==> src/rtl/encoder_pkg.sv <==
// rtl/encoder_pkg.sv - shared constants and priority helper for the 4-to-2 event encoder
//
// Purpose : code width, request count, named codes and the fixed-priority
//           selector used when loading the output slot.
// Ports   : none (package).
package encoder_pkg;

   localparam int CODE_W  = 2;
   localparam int NUM_REQ = 4;

   localparam logic [CODE_W-1:0] REQ0 = 2'd0;
   localparam logic [CODE_W-1:0] REQ1 = 2'd1;
   localparam logic [CODE_W-1:0] REQ2 = 2'd2;
   localparam logic [CODE_W-1:0] REQ3 = 2'd3;

   // Highest set index of v (3 > 2 > 1 > 0); returns REQ0 when v is empty,
   // so callers must qualify the result with |v.
   function automatic logic [CODE_W-1:0] prio_idx(input logic [NUM_REQ-1:0] v);
      logic [CODE_W-1:0] idx;
      idx = REQ0;
      if (v[3])      idx = REQ3;
      else if (v[2]) idx = REQ2;
      else if (v[1]) idx = REQ1;
      return idx;
   endfunction

endpackage

==> src/rtl/sync_bit.sv <==
// rtl/sync_bit.sv - single-bit synchroniser chain that resets to 1
//
// Purpose : bring one asynchronous active-low request line into the clk domain.
// Ports   : clk  - clock
//           rst  - asynchronous active-high reset, chain goes to 1 (line idle)
//           d_i  - asynchronous input
//           q_o  - synchronised output, DEPTH edges after sampling
module sync_bit #(
   parameter int DEPTH = 2
) (
   input  logic clk,
   input  logic rst,
   input  logic d_i,
   output logic q_o
);

   logic [DEPTH-1:0] chain_q;

   always_ff @(posedge clk or posedge rst) begin
      if (rst) chain_q <= '1;
      else     chain_q <= {chain_q[DEPTH-2:0], d_i};
   end

   assign q_o = chain_q[DEPTH-1];

endmodule

==> src/rtl/encoder4_ctrl.sv <==
// rtl/encoder4_ctrl.sv - sequential 4-to-2 event encoder with valid/ready output slot
//
// Purpose : synchronise four active-low request lines, detect falling edges,
//           hold each event pending and present them one at a time as a 2-bit
//           code with an active-low strobe for a 2-to-4 decoder.
// Ports   : clk      - clock, rising edge
//           rst      - asynchronous active-high reset
//           req_n    - asynchronous active-low request lines, idle high
//           ready    - consumer accepts the presented code this cycle
//           valid    - a code is presented
//           en_n     - ~valid, decoder enable
//           a, b     - code MSB / LSB, 0 while idle
//           pending  - events captured but not yet presented
//           ovf_cnt  - saturating count of events lost to an already-pending bit
module encoder4_ctrl
   import encoder_pkg::*;
#(
   parameter int SYNC_STAGES = 2,
   parameter int OVF_W       = 8
) (
   input  logic               clk,
   input  logic               rst,
   input  logic [3:0]         req_n,
   input  logic               ready,
   output logic               valid,
   output logic               en_n,
   output logic               a,
   output logic               b,
   output logic [3:0]         pending,
   output logic [OVF_W-1:0]   ovf_cnt
);

   // Three spare bits so up to four simultaneous losses never wrap the sum.
   localparam int SUM_W = OVF_W + 3;

   logic [NUM_REQ-1:0] sync_w;
   logic [NUM_REQ-1:0] prev_q;
   logic [NUM_REQ-1:0] ev;

   logic [NUM_REQ-1:0] pending_q, pending_d;
   logic               valid_q, valid_d;
   logic [CODE_W-1:0]  code_q, code_d;
   logic [OVF_W-1:0]   ovf_q, ovf_d;

   logic               slot_free;
   logic               load;
   logic [CODE_W-1:0]  load_idx;
   logic [NUM_REQ-1:0] load_vec;
   logic [NUM_REQ-1:0] lost;
   logic [2:0]         lost_cnt;
   logic [SUM_W-1:0]   ovf_sum;

   for (genvar i = 0; i < NUM_REQ; i++) begin : g_sync
      sync_bit #(
         .DEPTH (SYNC_STAGES)
      ) u_sync (
         .clk (clk),
         .rst (rst),
         .d_i (req_n[i]),
         .q_o (sync_w[i])
      );
   end

   always_comb begin
      ev        = ~sync_w & prev_q;
      slot_free = ~valid_q | ready;
      load      = slot_free & (|pending_q);
      load_idx  = prio_idx(pending_q);

      load_vec = '0;
      if (load) load_vec[load_idx] = 1'b1;

      // An event coinciding with the load of its own bit re-arms the bit
      // instead of being lost.
      lost      = ev & pending_q & ~load_vec;
      pending_d = (pending_q & ~load_vec) | ev;

      lost_cnt = '0;
      for (int i = 0; i < NUM_REQ; i++) begin
         lost_cnt = lost_cnt + 3'(lost[i]);
      end

      ovf_sum = SUM_W'(ovf_q) + SUM_W'(lost_cnt);
      if (|ovf_sum[SUM_W-1:OVF_W]) ovf_d = '1;
      else                         ovf_d = ovf_sum[OVF_W-1:0];

      // Presented code is frozen while valid & !ready; idle code is 0.
      valid_d = valid_q;
      code_d  = code_q;
      if (slot_free) begin
         valid_d = load;
         code_d  = load ? load_idx : REQ0;
      end
   end

   always_ff @(posedge clk or posedge rst) begin
      if (rst) begin
         prev_q    <= '1;
         pending_q <= '0;
         valid_q   <= 1'b0;
         code_q    <= REQ0;
         ovf_q     <= '0;
      end else begin
         prev_q    <= sync_w;
         pending_q <= pending_d;
         valid_q   <= valid_d;
         code_q    <= code_d;
         ovf_q     <= ovf_d;
      end
   end

   assign valid   = valid_q;
   assign en_n    = ~valid_q;
   assign a       = code_q[1];
   assign b       = code_q[0];
   assign pending = pending_q;
   assign ovf_cnt = ovf_q;

endmodule

==> config.mk <==
export PLATFORM = asap7
export DESIGN_NAME = encoder4_ctrl
export DESIGN_NICKNAME = d
export VERILOG_FILES = /design/src/rtl/encoder_pkg.sv /design/src/rtl/sync_bit.sv /design/src/rtl/encoder4_ctrl.sv
export SDC_FILE = /design/constraint.sdc
export NUM_CORES = 1
export LEC_CHECK = 0
export BUFFER_PORTS_ARGS = -buffer_cell BUFx3_ASAP7_75t_R
export CAP_MARGIN = 25
export CORE_MARGIN = 1
export CORE_UTILIZATION = 62
export CORNER = BC
export CTS_BUF_LIST = BUFx8_ASAP7_75t_R
export DETAILED_ROUTE_END_ITERATION = 6
export PLACE_DENSITY = 0.88
export RECOVER_POWER = 50
export SYNTH_ARGS = -nofsm -noshare
export SYNTH_HDL_FRONTEND = slang
export SYNTH_SLANG_ARGS = --single-unit
==> constraint.sdc <==
# times in ps, capacitances in fF
create_clock -name clk -period 680 [get_ports clk]
set_input_delay 102 -clock clk [delete_from_list [all_inputs] [get_ports clk]]
set_output_delay 102 -clock clk [all_outputs]
set_load 2 [all_outputs]
==> impl_summary.log <==
INFO  metric slew_headroom = 0.429
INFO  metric globalRoutem2Util = 0.141
INFO  metric rrSetupSlack = 323 ps
INFO  metric drt-initial-drc-count = 3
INFO  metric fin_setup_tns = 0 ps
INFO  metric place_inst = between 150 and 200
INFO  metric floorplan.rows = 18
INFO  metric timing_worst_slew_pin_value = about 180 ps
INFO  metric finalHoldViolations = 0
INFO  metric clock-sinks = 27
INFO  metric synth_area = approximately 17 µm²
INFO  metric grt_busiest_layer = M3
INFO  metric setup-violations-final = 0
INFO  metric ctsLongestPathBuffers = 2
INFO  metric top_reg_cell_synth = DFFASRHQNx1
INFO  metric gr_util_m3 = 0.151
INFO  metric fin_worst_hold_slack = 31.3 ps
INFO  metric post_drt_wl_per_cell = around 1.5 µm
INFO  metric postCtsHoldBufs = 0
INFO  metric critical_path.endpoint_type = flip-flop
INFO  metric tritoncts = done
INFO  metric cellInternalPower = approximately 130 µW
INFO  metric regToRegStartpoint = valid
INFO  metric worst_skew_pair_later_pin_latency = between 30 and 40 ps
INFO  metric vias = ~1100
INFO  metric crit_end = ovf_cnt[5]
INFO  metric dpl_cell_area = 20.9 µm²
INFO  metric portBuffers = 22
INFO  metric switching_portion_of_total_power = 0.359
INFO  metric floorplan.die_area = roughly 52 µm²
INFO  metric worst-setup-path-type = in -> reg
INFO  metric finish.net_count = roughly 160
INFO  metric fin_crit = roughly 380 ps
INFO  metric maximum_number_of_pins_on_one_net_before_global_route_repair = 28
INFO  metric netlist.top_cell.by_area = DFFASRHQNx1
INFO  metric synthToLayoutAreaGrowth = 26.8%
INFO  metric drt.antenna.violating_nets = 0
INFO  metric layout_common_cells = DFFASRHQNx1, TIEHIx1, INVx1, BUFx3
INFO  metric worst_ir_drop_vdd = 0.00600 V
INFO  metric wl = between 200 and 300 µm
INFO  metric cts_repair_resize_count = 0
INFO  metric cts_setup_buffers = 0
INFO  metric initial_core_util = 0.675
INFO  metric grt_util_m4 = 0.0303
INFO  metric final_layout_size_suffix_gt1_frac = 0.268
INFO  metric io-pin-count = 23
INFO  metric finalNonFillerCells = around 190
INFO  metric power.leakage = between 9 and 10 nW
INFO  metric power.share.combinational = 0.387
INFO  metric power.share.sequential = 0.410
INFO  metric antenna_cells = 0
INFO  metric power.net_switching = ~72 µW
INFO  metric setup.worst_path.start_class = input port
INFO  metric clkSlewWorstSetupHoldPaths = between 10 and 15 ps
INFO  metric detailed_place_hpwl = about 200 µm
INFO  metric fp.dieH = a little over 7 µm
INFO  metric final_instance_area = roughly 21 µm²
INFO  metric yosys-top-cells-area = DFFASRHQNx1, INVx1, FAx1
INFO  metric powerDensity = approximately 9400 nW/µm²
INFO  metric worst_hold_path_type = reg -> reg
INFO  metric clock_skew = roughly 2.2 ps
INFO  metric layout_worst_path_cycle_share = 0.559
INFO  metric multi_input_area = 5.19 µm²
INFO  metric first_pass_grt_wire_length = about 460 µm
INFO  metric ys_ff_latch = 27
INFO  metric synth_cell_type_count = 27
INFO  metric syn_inst = about 100
INFO  metric core_region_area = ~25 µm²
INFO  metric gp_congestion = 0.491
INFO  metric number_of_iterations_in_the_first_detailed_routing_pass = 2
INFO  metric die_x = between 7 and 8 µm
INFO  metric cts_made_buffers = 3
INFO  metric crit_fanout = 7
INFO  metric clock_power_share = 0.203
INFO  metric grt_overflow = 0
INFO  metric max_clock_freq = between 2000 and 3000 MHz
INFO  metric synthDominantCellAreaShare = 0.608
INFO  metric run_status = finished, final reports clean
INFO  metric drc = 0
INFO  metric synth.yosys.warnings = 1
INFO  metric cap_violations = 0
INFO  metric worstSetupStartpoint = ready
INFO  metric fillers = between 100 and 150
INFO  metric clockRootBuffer = BUFx8
INFO  metric synth_seq_area_share = 0.608
INFO  metric drt_via_density = 5.62
INFO  metric timing_max_transition_violations_final = 0
INFO  metric grt_pass1_vias = between 1000 and 1500
INFO  metric worstPathRequired = 701 ps
INFO  metric grtUsageTotal = 0.0723
INFO  metric avgSynthCellArea = around 0.16 µm²
INFO  metric worstReg2RegEnd = ovf_cnt[5]
INFO  metric cp.arrival = ~400 ps
INFO  metric asyncSetResetFlopFracSynth = 1.00
INFO  metric ff2ff_path_depth = 11
INFO  metric grt_setup_unrepaired = false
INFO  metric cts.htree.levels = 1
INFO  metric seqCellArea = roughly 10 µm²
-- synth_stat cells, drive strengths merged (2+ instances only) --
master,number
NOR2,5
DFFASRHQN,27
AOI21,2
NAND2,5
OA21,3
INV,27
OR3,2
OAI21,2
OR2,2
FA,3
OR4,3
AO22,2
OAI22,3
AND2,3
AO21,6
-- sequential cells by signal (all words and copies together), names as in the netlist --
| name | count |
|---|---|
| code_q | 2 |
| prev_q | 4 |
| pending | 4 |
| g_sync.u_sync.chain_q | 8 |
| ovf_cnt | 8 |
| valid | 1 |
-- worst min-delay path by stage --
stage / from / to / slack [ps] / cells after the start
finish: g_sync[1].u_sync.chain_q[0] / g_sync[1].u_sync.chain_q[1] / 31 / 1
global route: g_sync[1].u_sync.chain_q[0] / g_sync[1].u_sync.chain_q[1] / 32 / 1
CTS: g_sync[1].u_sync.chain_q[0] / g_sync[1].u_sync.chain_q[1] / 31 / 1
detailed placement: g_sync[3].u_sync.chain_q[0] / g_sync[3].u_sync.chain_q[1] / 31 / 1
global placement: g_sync[1].u_sync.chain_q[0] / g_sync[1].u_sync.chain_q[1] / 31 / 1
floorplan: g_sync[0].u_sync.chain_q[0] / g_sync[0].u_sync.chain_q[1] / 31 / 1
-- metrics by stage --
step / utilization / power, mW / setup WS [ps]
detailed placement: 0.837 / 0.160 / 284
floorplan: - / 0.138 / 311
global placement: 0.837 / 0.158 / 287
finish: 0.856 / 0.200 / 300
CTS: 0.861 / 0.201 / 314
global route: 0.856 / 0.206 / 292
-- cells by family after synthesis --
kind of cell	Yosys count	synth area share
compound gates	19	0.127
xor+xnor	2	0.0199
fa+ha+maj	3	0.0364
buf+inv	28	0.0771
flops	27	0.608
other cells	1	0.00260
simple gates	22	0.129
-- cell type report --
class / instances / share of cell area
Timing Repair Buffer: 22 / 0.0861
Tap cell: 36 / 0.0492
Tie cell: 27 / 0.0554
Sequential cell: 27 / 0.480
Multi-Input combinational cell: 46 / 0.243
Inverter: 27 / 0.0574
Clock buffer: 3 / 0.0246
Clock inverter: 1 / 0.00410
-- layer usage --
metal  share of wire  wire length (µm)  up-vias
M1                 -                 -      381
M7                 0                 0        -
M3              0.53               146       78
M4              0.11                30       14
M6                 0                 0        0
M2              0.31                86      589
M5             0.040                11        0
-- power by group through the flow --
stage	Sequential [mW]	Combinational, mW	Clock, mW
floorplan	0.0812	0.0569	0
global placement	0.0825	0.0756	0
detailed placement	0.0832	0.0771	0
CTS	0.0820	0.0780	0.0406
global route	0.0827	0.0805	0.0430
finish	0.0820	0.0773	0.0405
-- critical path: stages --
cell and delay, ps:
BUFx2 12, NOR2x1 21, NOR2x2 16, AND3x1 23, OR4x1 35, FAx1 53, INVx1 15, FAx1 26
OR2x2 24, AO22x2 29, OA211x2 32, AOI21x1 10
Note: power is estimated with default switching activity, not from simulation.
